===== src/rtl/cmd_packetizer.sv =====
// Host-side command packetizer: queues parallel commands in a small FIFO and
// serialises each one into a fixed UART byte frame, optionally closed by an XOR checksum.
module cmd_packetizer #(
  parameter int DEPTH  = 4,
  parameter int CHK_EN = 1
) (
  input  logic        clk,
  input  logic        n_rst,
  input  logic        cmd_valid,
  output logic        cmd_ready,
  input  logic [3:0]  dtype,
  input  logic [4:0]  op,
  input  logic [15:0] src1,
  input  logic [15:0] src2,
  output logic [7:0]  tx_data,
  output logic        tx_valid,
  input  logic        tx_done,
  output logic        busy,
  output logic        frame_done
);
  localparam int AW = $clog2(DEPTH);
  localparam int CW = AW + 1;
  localparam logic [CW-1:0] FULL_CNT = CW'(DEPTH);
  localparam logic [2:0] LAST_IDX = (CHK_EN != 0) ? 3'd6 : 3'd5;

  typedef enum logic [1:0] {IDLE = 2'd0, LOAD = 2'd1, SEND = 2'd2, WAIT = 2'd3} state_e;

  // Entry layout is {dtype[40:37], op[36:32], src1[31:16], src2[15:0]}.
  function automatic logic [7:0] checksum(input logic [40:0] e);
    return {3'b000, e[36:32]} ^ {4'b0000, e[40:37]} ^ e[31:24] ^ e[23:16] ^ e[15:8] ^ e[7:0];
  endfunction

  function automatic logic [7:0] frame_byte(input logic [40:0] e, input logic [2:0] k);
    logic [7:0] b;
    case (k)
      3'd0:    b = {3'b000, e[36:32]};
      3'd1:    b = {4'b0000, e[40:37]};
      3'd2:    b = e[31:24];
      3'd3:    b = e[23:16];
      3'd4:    b = e[15:8];
      3'd5:    b = e[7:0];
      3'd6:    b = checksum(e);
      default: b = 8'h00;
    endcase
    return b;
  endfunction

  logic [40:0]   mem_q [DEPTH];
  logic [AW-1:0] wr_ptr_q, wr_ptr_d, rd_ptr_q, rd_ptr_d;
  logic [CW-1:0] count_q, count_d;
  state_e        state_q, state_d;
  logic [2:0]    idx_q, idx_d;
  logic [40:0]   frame_q, frame_d;
  logic [7:0]    tx_data_q, tx_data_d;
  logic          tx_valid_q, tx_valid_d;
  logic          frame_done_q, frame_done_d;
  logic          push_s, pop_s, empty_s, full_s;
  logic [40:0]   head_s;

  assign empty_s    = (count_q == {CW{1'b0}});
  assign full_s     = (count_q == FULL_CNT);
  assign cmd_ready  = ~full_s;
  assign push_s     = cmd_valid & ~full_s;
  assign head_s     = mem_q[rd_ptr_q];
  assign busy       = (state_q != IDLE) | ~empty_s;
  assign tx_data    = tx_data_q;
  assign tx_valid   = tx_valid_q;
  assign frame_done = frame_done_q;

  // FIFO pointer and occupancy next-state
  always_comb begin
    wr_ptr_d = wr_ptr_q;
    rd_ptr_d = rd_ptr_q;
    count_d  = count_q;
    if (push_s) begin
      wr_ptr_d = wr_ptr_q + AW'(1'b1);
    end else begin
      wr_ptr_d = wr_ptr_q;
    end
    if (pop_s) begin
      rd_ptr_d = rd_ptr_q + AW'(1'b1);
    end else begin
      rd_ptr_d = rd_ptr_q;
    end
    if (push_s && !pop_s) begin
      count_d = count_q + CW'(1'b1);
    end else if (!push_s && pop_s) begin
      count_d = count_q - CW'(1'b1);
    end else begin
      count_d = count_q;
    end
  end

  // FIFO storage and pointers; reset discards every queued command
  always_ff @(posedge clk) begin
    if (!n_rst) begin
      wr_ptr_q <= {AW{1'b0}};
      rd_ptr_q <= {AW{1'b0}};
      count_q  <= {CW{1'b0}};
      for (int i = 0; i < DEPTH; i++) begin
        mem_q[i] <= 41'd0;
      end
    end else begin
      wr_ptr_q <= wr_ptr_d;
      rd_ptr_q <= rd_ptr_d;
      count_q  <= count_d;
      if (push_s) begin
        mem_q[wr_ptr_q] <= {dtype, op, src1, src2};
      end
    end
  end

  // Frame sequencer: next state and registered-output next values
  always_comb begin
    state_d      = state_q;
    idx_d        = idx_q;
    frame_d      = frame_q;
    tx_data_d    = tx_data_q;
    tx_valid_d   = 1'b0;
    frame_done_d = 1'b0;
    pop_s        = 1'b0;
    case (state_q)
      IDLE: begin
        if (!empty_s) begin
          state_d = LOAD;
        end else begin
          state_d = IDLE;
        end
      end
      LOAD: begin
        frame_d    = head_s;
        pop_s      = 1'b1;
        idx_d      = 3'd0;
        tx_valid_d = 1'b1;
        tx_data_d  = frame_byte(head_s, 3'd0);
        state_d    = SEND;
      end
      SEND: begin
        state_d = WAIT;
      end
      WAIT: begin
        if (tx_done && (idx_q == LAST_IDX)) begin
          frame_done_d = 1'b1;
          state_d      = IDLE;
        end else if (tx_done) begin
          idx_d      = idx_q + 3'd1;
          tx_valid_d = 1'b1;
          tx_data_d  = frame_byte(frame_q, idx_q + 3'd1);
          state_d    = SEND;
        end else begin
          state_d = WAIT;
        end
      end
      default: begin
        state_d = IDLE;
      end
    endcase
  end

  // Sequencer state and registered outputs; tx_valid is high exactly in SEND
  always_ff @(posedge clk) begin
    if (!n_rst) begin
      state_q      <= IDLE;
      idx_q        <= 3'd0;
      frame_q      <= 41'd0;
      tx_data_q    <= 8'h00;
      tx_valid_q   <= 1'b0;
      frame_done_q <= 1'b0;
    end else begin
      state_q      <= state_d;
      idx_q        <= idx_d;
      frame_q      <= frame_d;
      tx_data_q    <= tx_data_d;
      tx_valid_q   <= tx_valid_d;
      frame_done_q <= frame_done_d;
    end
  end
endmodule


===== config.mk =====
export PLATFORM = ihp-sg13g2
export DESIGN_NAME = cmd_packetizer
export DESIGN_NICKNAME = d
export VERILOG_FILES = /design/src/rtl/cmd_packetizer.sv
export SDC_FILE = /design/constraint.sdc
export NUM_CORES = 1
export LEC_CHECK = 0
export ABC_AREA = 1
export BUFFER_PORTS_ARGS = -buffer_cell sg13g2_buf_2
export CAP_MARGIN = 20
export CORE_UTILIZATION = 60
export CTS_CLUSTER_SIZE = 4
export DETAILED_ROUTE_END_ITERATION = 10
export MAX_ROUTING_LAYER = Metal4
export PLACE_DENSITY = 0.83
export SYNTH_ARGS = -nofsm -noshare
export SYNTH_HDL_FRONTEND = slang
export SYNTH_SLANG_ARGS = --single-unit
export TNS_END_PERCENT = 10

===== constraint.sdc =====
create_clock -name clk -period 1.43 [get_ports clk]
set_input_delay 0 -clock clk [delete_from_list [all_inputs] [get_ports clk]]
set_output_delay 0 -clock clk [all_outputs]
set_load 0.05 [all_outputs]

# Word-level counts from Yosys, hierarchy flattened
# Memories as Yosys holds them, arrays and structs flattened. A register that Yosys moved wholly into a read port is not among the register bits.
# Cells that the tools add are included.
# totals
ram_bits,164
mem_bits_ro,0
register_bits,63
output_inout_bits,12
latch_bits,0
mem_count,1
wordCells,78
in_bits,45
# mem_list
name,depth,word_bits,rd,rd_clocked_by_memory_dff,write_ports,line,rtl
mem_q,4,41,1,1,4,48,logic [40:0] mem_q [DEPTH];
# classes
div_mod_pow,0
multipliers,0
bitwise,9
order_cmp,0
add_sub_neg,5
reduce_logical,14
n_eq_ne,13
shifts,0
muxes,27
# op_table
cell,n
$pmux W8 S7,1
$mux W41,1
$reduce_or A41 Y1,1
$xor A8 B8 Y8,3
$mux W8,2
$pmux W8 S2,1
$eq A3 B3 Y1 const B,5
$mux W3,4
$mux W1,11
$mux W2,4
$pmux W2 S4,1
$xor A5 B8 Y8,1
$add A3 B1 Y3 const B,2
$eq A3 B2 Y1 const B,2
$logic_not A3 Y1,2
$pmux W3 S2,1
$reduce_bool A2 Y1,3
$xor A5 B4 Y5,1
$add A2 B1 Y2 const B,2
$eq A2 B2 Y1 const B,2
$ne A2 B2 Y1 const B,2
$eq A3 B1 Y1 const B,1
$logic_and A1 B1 Y1,3
$reduce_and A3 Y1,1
9 further kinds,11

# Longest topological paths before layout
# Gate-level depths: netlist of run 1.
# depth
depth_word,9
ltp_mapped,11
ltp_nobuf,11

# Worst setup path after synthesis of run 1
# OpenSTA, ideal clock, no wires.
# synth_path
kind,register to register
start,register count_q[0]
end,memory mem_q[1][0]
t_arrival_ps,1041
path_stages_with_launch,12
path_buffers,3
period_less_slack_ps,1171
setup_time_ps,130
slack_ps,259
required_ps,1300
path_cell_list,dfrbpq_1 > nor2_2 > nand2_2 > nand2_2 > nor2_2 > nand3_1 > buf_2 > and2_1 > buf_8 > buf_8 > nand2_1 > o21ai_1
# synth_lines
item,line,rtl
start: declaration,50,"logic [CW-1:0] count_q, count_d;"
start signal: assignment,99,count_q <= {CW{1'b0}};
start signal: assignment,106,count_q <= count_d;
end: declaration,48,

==> results of run 1 <==
[per-stage QoR]
stage	util	area (um2)	total power, mW	setup TNS (ns)
after detailed placement	0.676	23300	14.0	0
after CTS	0.805	27800	25.0	-0.0274
after floorplan	-	22600	12.9	0
after global routing	0.808	27900	26.0	-0.151
after global placement	0.676	23300	13.8	0
final	0.808	27900	25.3	0
[cells by family after synthesis]
logic type,after synthesis,synth area share
xor gates and xnor gates,21,0.0146
buffers and inverters,251,0.0889
AOI/OAI and AO/OA,388,0.171
muxes,37,0.0321
DFF,229,0.536
and+or+nand+nor,423,0.157
other,1,0.000347
[tightest hold or removal path, stage by stage]
cell           delay [ns]
dlygate4sd3_1        0.36
buf_2                0.07
inv_1                0.06
o21ai_1              0.07
[cells in the mapped netlist]
| master | instances | share of area |
|---|---|---|
| buf_8 | 15 | 0.017 |
| and2_1 | 4 | 0.0017 |
| dfrbpq_1 | 229 | 0.54 |
| nor2_2 | 7 | 0.0036 |
| a21oi_1 | 148 | 0.064 |
| nor2b_1 | 1 | 0.00043 |
| tiehi | 1 | 0.00035 |
| mux2_1 | 37 | 0.032 |
| a21o_1 | 1 | 0.00061 |
| nor3_2 | 6 | 0.0047 |
| inv_2 | 6 | 0.0021 |
| nor3_1 | 7 | 0.0030 |
| nand2_2 | 3 | 0.0016 |
| o21ai_1 | 205 | 0.089 |
| nand2b_1 | 30 | 0.013 |
| a22oi_1 | 34 | 0.018 |
| xnor2_1 | 15 | 0.010 |
| nor2_1 | 86 | 0.030 |
| and3_1 | 1 | 0.00061 |
| nand2_1 | 251 | 0.087 |
| inv_4 | 1 | 0.00052 |
| buf_4 | 3 | 0.0021 |
| inv_1 | 160 | 0.042 |
| nand3_1 | 27 | 0.012 |
| xor2_1 | 6 | 0.0042 |
| buf_1 | 33 | 0.011 |
| buf_2 | 33 | 0.014 |
[area by class of cell]
class / instances / area, um2 / area share
Inverter: 167 / 933 / 0.0334
Tie cell: 229 / 1660 / 0.0596
Multi-Input combinational cell: 869 / 7860 / 0.282
Sequential cell: 229 / 11200 / 0.402
Clock inverter: 2 / 12.7 / 0.000456
Timing Repair Buffer: 235 / 2540 / 0.0912
Clock buffer: 81 / 3650 / 0.131
[worst paths after layout]
| kind | slack [ns] | depth (start not counted) | endpoint |
|---|---|---|---|
| max | 0.07 | 10 | mem_q[0][18] |
| min | 0.21 | 4 | mem_q[0][1] |
| max reg2reg | 0.07 | 10 | mem_q[0][18] |
| min reg2reg | 0.29 | 2 | mem_q[0][34] |
[metal layers]
layer	vias to the layer above	track usage	wire length [um]
Metal1	5271	-	-
Metal2	4933	0.342	24500
Metal3	592	0.185	19000
Metal4	0	0.00492	3750
Metal5	-	-	0
[sequential cells by signal (all words and copies together), names as in the netlist, named ones only]
signal and count:
mem_q 164, frame_q 41, tx_data 8, count_q 3, idx_q 3, rd_ptr_q 2, state_q 2, wr_ptr_q 2
frame_done 1, tx_valid 1
[timing repair]
action / 4_1_cts / 5_1_grt
endpoints found under the setup margin: 5 / 115
hold buffers: 44 / 0
gates resized for setup: 0 / 26
endpoints found under the hold margin: 176 / 0
setup buffers: 3 / 4
pin swaps: 1 / 2
[where the power goes]
part           switching [mW]  internal, mW
logic                    2.31          1.54
registers               0.571          9.86
clock network            2.82          8.15
total                    5.71          19.5
[layout by cell type (no fill, tap or decap), types with 12 or more instances in the layout]
master         count
nand2b_1          30
a22oi_1           34
nand3_1           27
buf_16            80
mux2_1            37
inv_1            161
buf_1             82
buf_4             12
buf_2             85
a21oi_1          148
nand2_1          249
tiehi            229
o21ai_1          205
dlygate4sd3_1     44
xnor2_1           15
nor2_1            86
buf_8             13
dfrbpq_1         228
==> results.json, run 1 <==
{
  "clock_latency_ns": 0.40,
  "wl_per_cell_um": 26.1,
  "layout-drive-gt1-share": 0.120,
  "cts-root-buf": "buf_8",
  "status": "finished, violations left",
  "cpMaxStageDelayCell": "dfrbpq_1",
  "period_share": 0.953,
  "numCtsBuffers": 75,
  "violations": "fanout limit",
  "path_max_fanout": 8,
  "fillers": 1196,
  "io_buffers": 56,
  "crit_arrival_ns": 1.60,
  "period_needed_ns": 1.36,
  "reg2reg_from": "count_q[1]",
  "syn_avg_cell_area_um2": 15.5,
  "hold_slack_ns": 0.209,
  "layout.nets": 1851,
  "routed_wl_mm": 47.3,
  "drc": 0,
  "taps": 0,
  "drtAntennaViolNets": 0,
  "synth_cells": 1350,
  "setup_viol": 0,
  "placed_cells": 1678,
  "clk_pin_slew_ns": 0.02,
  "ios": 57,
  "vias": 10800,
  "grt_antenna_before_repair": 0,
  "start_util": 0.607,
  "rsz0062_at_grt": "yes",
  "fmax_mhz": 733,
  "drt_iter0_drc": 737,
  "max_slew_margin": 0.872,
  "ys_types": 27,
  "grt_usage": 0.178,
  "peakVddDrop_mv": 33.4,
  "synth_warnings": 1,
  "hp-class": "input port to register",
  "gp_congestion": 0.575,
  "powerDensity_nw_per_um2": 906,
  "yosysSeqAreaShare": 0.536,
  "hold_violations": 0,
  "grt_pass1_vias": 10600,
  "cts_tree": "built",
  "ys_seq_elements": 229,
  "critPathLaunch": "count_q[1]",
  "fin_skew_ns": 0.0290,
  "worst_pin_slew_ns": 0.321,
  "critPathKind": "register to register",
  "worstPathCellList": "nor2_2 -> nand2_2 -> nand2_2 -> nor2_2 -> inv_4 -> nor3_2 -> inv_4 -> buf_4 -> buf_4 -> o21ai_1",
  "clock_path_buffers": 3,
  "first_pass_iters": 5,
  "core_um2": 34500,
  "pre_cts_slack_ns": 0.0633,
  "die_h_um": 222,
  "slew_viol_final": 0,
  "cap_viol_max_count": 0,
  "grt_first_pass_wirelength_mm": 73.8,
  "htree_levels": 4,
  "dpl.hpwl_mm": 30.6,
  "syn2layout_area_growth_pct": 33.2,
  "viasPerCell": 5.96,
  "slowest_delay_ns": 0.20,
  "power_leakage_nw": 670,
  "fin_ws_ns": 0.0666,
  "syn_area_um2": 20900,
  "crit_required_ns": 1.67,
  "clock_sinks": 229,
  "grt_start_max_net_pins": 17,
  "drv_fanout": 1,
  "grt-ovfl-total": 0,
  "crit_family": "simple AND/OR/NAND/NOR gates",
  "die_width_um": 222,
  "worst-path-buf-inv": 4,
  "end_kind": "register",
  "diodes": 0,
  "dieArea_um2": 49200,
  "core.rowCount": 49,
  "layout.cells.non_filler": 1812,
  "min_from": "src2[1]",
  "startpoint_type": "register"
}
Note: power is estimated with default switching activity, not from simulation.
==> run 2, diff against run 1 <==
--- a/config.mk
+++ b/config.mk
@@ -8,6 +8,7 @@
 export ABC_AREA = 1
 export BUFFER_PORTS_ARGS = -buffer_cell sg13g2_buf_2
 export CAP_MARGIN = 20
+export CORE_MARGIN = 20
 export CORE_UTILIZATION = 60
 export CTS_CLUSTER_SIZE = 4
 export DETAILED_ROUTE_END_ITERATION = 10
==> run 2 against run 1 <==
Effect of this change:
- the flow still finishes with violations (fanout limit)
- highest routed layer unchanged
- total power down 0.66%
- global-route usage shrank 1.2 points
- non-clock buffer count is 5 higher
- wire length fell by 1.3%
- die area up 4.6%
- critical path type unchanged
- critical endpoint is now mem_q[2][21]
- largest cell class unchanged
==> results.json, run 2 (synthesis gave the netlist of run 1 again) <==
{
  "viasPerCell": 5.85,
  "layout.nets": 1856,
  "worst-path-buf-inv": 4,
  "cap_viol_max_count": 0,
  "diodes": 0,
  "numCtsBuffers": 75,
  "grt_antenna_before_repair": 0,
  "grt_usage": 0.166,
  "wl_per_cell_um": 25.7,
  "dpl.hpwl_mm": 31.2,
  "rrSetupSlack_ns": 0.04,
  "layout.cells.non_filler": 1817,
  "path_max_fanout": 7,
  "grt_start_max_net_pins": 17,
  "critPathKind": "register to register",
  "regMostFlops": "mem_q",
  "syn2layout_area_growth_pct": 32.9,
  "hp-class": "input port to register",
  "drc": 0,
  "dieArea_um2": 51400,
  "final_common_cell": "nand2_1",
  "placed_cells": 1687,
  "largest_register_ffs": 164,
  "hold_violations": 0,
  "violations": "fanout limit",
  "crit_required_ns": 1.67,
  "grt_first_pass_wirelength_mm": 72.3,
  "crit_family": "simple AND/OR/NAND/NOR gates",
  "routed_wl_mm": 46.7,
  "gp_congestion": 0.616,
  "worst_pin_slew_ns": 0.355,
  "min_from": "src1[13]",
  "core.rowCount": 48,
  "grt-ovfl-total": 0,
  "fin_skew_ns": 0.00649,
  "post-route-util": 0.824,
  "clk_pin_slew_ns": 0.02,
  "first_pass_iters": 5,
  "core_um2": 33800,
  "clock_sinks": 229,
  "cpMaxStageDelayCell": "dfrbpq_1",
  "period_share": 0.973,
  "end_kind": "register",
  "slowest_delay_ns": 0.23,
  "rr_worst_depth": 10,
  "powerDensity_nw_per_um2": 901,
  "drt_iter0_drc": 713,
  "setup_viol": 0,
  "vias": 10600,
  "drtAntennaViolNets": 0,
  "die_h_um": 227,
  "max_slew_margin": 0.858,
  "start_util": 0.620,
  "grt_pass1_vias": 10500,
  "min_to": "mem_q[2][29]",
  "io_buffers": 56,
  "r2r-end": "mem_q[2][21]",
  "cts-root-buf": "buf_8",
  "worstPathCellList": "nor2_2 -> nand2_2 -> nand2_2 -> nor2_2 -> inv_4 -> nor3_2 -> inv_2 -> buf_8 -> buf_4 -> o21ai_1",
  "reg2reg_from": "count_q[0]",
  "crit_arrival_ns": 1.63,
  "fmax_mhz": 719,
  "htree_levels": 4,
  "clock_path_buffers": 3,
  "period_needed_ns": 1.39,
  "layout-drive-gt1-share": 0.118,
  "power_leakage_nw": 632,
  "cts_tree": "built",
  "mostFrequentLayoutCells": "251 x nand2_1, 229 x dfrbpq_1, 229 x tiehi, 205 x o21ai_1, 161 x inv_1",
  "rsz0062_at_grt": "yes",
  "status": "finished, violations left",
  "whs_path_depth": 4,
  "peakVddDrop_mv": 16.5,
  "startpoint_type": "register",
  "die_width_um": 227,
  "drv_fanout": 1,
  "slew_viol_final": 0,
  "taps": 0,
  "fillers": 1122,
  "clock_latency_ns": 0.39,
  "ios": 57
}
[run 2: changes by cell type in the layout (fill, tap and decap cells not counted)]
cell / before / now
buf_1: 82 / 87
nand2_2: 5 / 3
dfrbpq_2: 1 / 0
buf_2: 85 / 91
buf_8: 13 / 9
and2_1: 4 / 3
dfrbpq_1: 228 / 229
inv_4: 3 / 1
buf_4: 12 / 10
inv_2: 5 / 7
nand2_1: 249 / 251
and2_2: 0 / 1
[run 2: worst min-delay path, cell delays in order]
cell and delay [ns]:
dlygate4sd3_1 0.36, buf_2 0.07, inv_1 0.06, o21ai_1 0.07
[run 2: timing repair]
action | in CTS | in global routing
gates resized for setup | 0 | 20
hold endpoints to repair | 171 | 0
pin swaps | 1 | 0
gates cloned | 0 | 0
hold buffers | 44 | 0
setup endpoints to repair | 9 | 79
setup buffers | 3 | 0
[run 2: cell type report]
| cell class | instances | area (um2) | share of cell area |
|---|---|---|---|
| inverters | 167 | 925 | 0.0332 |
| repair buffers | 240 | 2510 | 0.0902 |
| clock inverters | 2 | 12.7 | 0.000456 |
| clock buffers | 81 | 3650 | 0.131 |
| tie cells | 229 | 1660 | 0.0597 |
| flip-flops and latches | 229 | 11200 | 0.403 |
| multi-input cells | 869 | 7850 | 0.282 |
[run 2: worst max path at each step]
stage	start	endpoint	slack (ns)	depth (start not counted)
3_3_place_gp	count_q[0]	mem_q[2][20]	0.15	10
6_report	count_q[0]	mem_q[2][21]	0.04	10
2_1_floorplan	count_q[0]	mem_q[1][0]	0.26	11
3_5_place_dp	count_q[0]	mem_q[2][21]	0.05	10
4_1_cts	count_q[0]	mem_q[1][38]	0.02	8
5_1_grt	count_q[0]	mem_q[2][21]	-0.03	10
[run 2: power by group]
group | switching, mW | internal, mW
logic | 2.24 | 1.51
clock network | 2.76 | 8.14
registers | 0.576 | 9.86
[run 2: stage by stage]
stage          setup WS (ns)  setup TNS, ns  power, mW  area [um2]  hold slack, ns
6_report              0.0391              0       25.1       27800           0.210
2_1_floorplan          0.259              0       12.9       22600           0.128
3_5_place_dp          0.0490              0       13.9       23400           0.224
5_1_grt              -0.0300         -0.116       25.8       27800           0.190
4_1_cts               0.0196              0       25.0       27800           0.184
3_3_place_gp           0.146              0       13.8       23400           0.216
[run 2: layer usage]
metal / track usage / wire (um) / vias to the layer above
Metal1: - / - / 5278
Metal5: - / 0 / -
Metal3: 0.172 / 18800 / 536
Metal2: 0.317 / 24700 / 4815
Metal4: 0.00530 / 3170 / 0
==> run 3, diff against run 2 <==
--- a/config.mk
+++ b/config.mk
@@ -6,14 +6,14 @@
 export NUM_CORES = 1
 export LEC_CHECK = 0
 export ABC_AREA = 1
-export BUFFER_PORTS_ARGS = -buffer_cell sg13g2_buf_2
+export BUFFER_PORTS_ARGS = -buffer_cell sg13g2_buf_4
 export CAP_MARGIN = 20
 export CORE_MARGIN = 20
-export CORE_UTILIZATION = 60
+export CORE_UTILIZATION = 35
 export CTS_CLUSTER_SIZE = 4
 export DETAILED_ROUTE_END_ITERATION = 10
 export MAX_ROUTING_LAYER = Metal4
-export PLACE_DENSITY = 0.83
+export PLACE_DENSITY = 0.54
 export SYNTH_ARGS = -nofsm -noshare
 export SYNTH_HDL_FRONTEND = slang
 export SYNTH_SLANG_ARGS = --single-unit
==> run 3 against run 2 <==
Effect of this change:
- the run still ends with fanout limit unresolved
- cell area increased by 1.4%
- worst hold slack got worse by 0.012 ns
- wire length shrank 8.0%
- count of clock-buffer cells in the layout stayed put
- sequential power hardly changed
- sequential share of layout area shrank 0.54 points
- critical path type unchanged
==> results.json, run 3 (synthesis gave the netlist of run 1 again) <==
{
  "grt_pass1_vias": 10300,
  "cts-root-buf": "buf_8",
  "grt_antenna_before_repair": 0,
  "multi_input_area_um2": 7850,
  "fin_ws_ns": 0.0784,
  "numCtsBuffers": 75,
  "core.rowCount": 64,
  "slew_viol_final": 0,
  "viasPerCell": 5.28,
  "routed_wl_mm": 42.9,
  "rsz0062_at_grt": "no",
  "hold_violations": 0,
  "htree_levels": 4,
  "end_kind": "register",
  "fin_setup_tns_ns": 0,
  "fillers": 3529,
  "status": "finished, violations left",
  "path_max_fanout": 8,
  "grt_usage": 0.0974,
  "cap_viol_max_count": 0,
  "powerDensity_nw_per_um2": 891,
  "grt_first_pass_wirelength_mm": 66.4,
  "mostFrequentLayoutCells": "251 x nand2_1, 229 x dfrbpq_1, 229 x tiehi, 205 x o21ai_1, 161 x inv_1",
  "hp-class": "input port to register",
  "dpl.hpwl_mm": 31.9,
  "wl_per_cell_um": 23.6,
  "syn2layout_area_growth_pct": 34.7,
  "slowest_delay_ns": 0.22,
  "drtAntennaViolNets": 0,
  "setup_viol": 0,
  "critPathKind": "register to register",
  "clock_path_buffers": 3,
  "max_slew_margin": 0.866,
  "power_leakage_nw": 2110,
  "io_buffers": 56,
  "vias": 9605,
  "rr_worst_depth": 8,
  "start_util": 0.354,
  "grt_start_max_net_pins": 17,
  "largest_register_ffs": 164,
  "pre_cts_slack_ns": 0.0151,
  "layout-drive-gt1-share": 0.114,
  "gp_congestion": 0.595,
  "peakVddDrop_mv": 13.7,
  "core_um2": 59100,
  "layout.nets": 1857,
  "clock_sinks": 229,
  "cts_tree": "built",
  "taps": 0,
  "first_pass_iters": 4,
  "crit_required_ns": 1.68,
  "worstPathCellList": "nor2_2 -> nand2_2 -> nand2_2 -> nor2_2 -> nand3_1 -> buf_2 -> buf_1 -> o21ai_1",
  "clock_latency_ns": 0.40,
  "drv_fanout": 1,
  "crit_arrival_ns": 1.60,
  "seqCellArea_um2": 11200,
  "drc": 0,
  "whs_path_depth": 4,
  "post-route-util": 0.477,
  "regMostFlops": "mem_q",
  "drt_iter0_drc": 332,
  "worst_pin_slew_ns": 0.337,
  "ios": 57,
  "die_h_um": 285,
  "violations": "fanout limit",
  "grt-ovfl-total": 0,
  "period_share": 0.945,
  "fmax_mhz": 740,
  "clk_pin_slew_ns": 0.02,
  "die_width_um": 285,
  "final_common_cell": "nand2_1",
  "cpMaxStageDelayCell": "buf_2",
  "period_needed_ns": 1.35,
  "startpoint_type": "register",
  "diodes": 0,
  "fin_skew_ns": 0.0274,
  "dieArea_um2": 81000
}
[run 3: cell count changes in the layout (fill, tap and decap cells not counted)]
cell	change
buf_2	-70
and2_1	+1
buf_4	+60
and2_2	-1
buf_8	+4
buf_1	+7
[run 3: power breakdown]
part	switching, mW	total [mW]	internal [mW]
combinational	2.12	3.71	1.59
sequential	0.567	10.4	9.86
clock	2.86	11.0	8.15
[run 3: final timing paths]
| check | endpoint | slack, ns | from |
|---|---|---|---|
| max reg2reg | mem_q[1][25] | 0.08 | count_q[0] |
| max | mem_q[1][25] | 0.08 | count_q[0] |
| min | mem_q[2][9] | 0.20 | src2[9] |
| min reg2reg | mem_q[2][15] | 0.28 | mem_q[2][15] |
[run 3: final cells by class]
class                   instances  area share
flip-flops and latches        229       0.398
clock buffers                  81       0.129
clock inverters                 2    0.000450
repair buffers                241       0.102
multi-input cells             869       0.278
inverters                     167      0.0328
tie cells                     229      0.0589
[run 3: worst max-delay path, delay by kind of cell (launching register included)]
| family | cells | cell delay (ns) |
|---|---|---|
| compound gates | 1 | 0.14 |
| buf+inv | 2 | 0.42 |
| flops | 1 | 0.20 |
| simple gates | 5 | 0.46 |
[run 3: metal layers]
layer | global-route usage | up-vias | wire (um)
Metal1 | - | 5285 | -
Metal2 | 0.167 | 4206 | 22300
Metal3 | 0.119 | 114 | 19900
Metal4 | 0.00112 | 0 | 727
Metal5 | - | - | 0
[run 3: what timing repair did]
action | in CTS | in global routing
gates resized for setup | 0 | 2
hold endpoints to repair | 171 | 0
endpoints found under the setup margin | 0 | 23
setup buffers | 0 | 2
hold buffers | 44 | 0
[run 3: stage by stage]
| step | cell area, um2 | std cells | hold slack, ns | power (mW) |
|---|---|---|---|---|
| after global placement | 23800 | 1689 | 0.217 | 14.0 |
| after floorplan | 22600 | 1578 | 0.128 | 12.9 |
| after global routing | 28200 | 1818 | 0.116 | 26.1 |
| after detailed placement | 23800 | 1689 | 0.221 | 14.1 |
| after CTS | 28200 | 1816 | 0.179 | 25.2 |
| final | 28200 | 1818 | 0.197 | 25.1 |
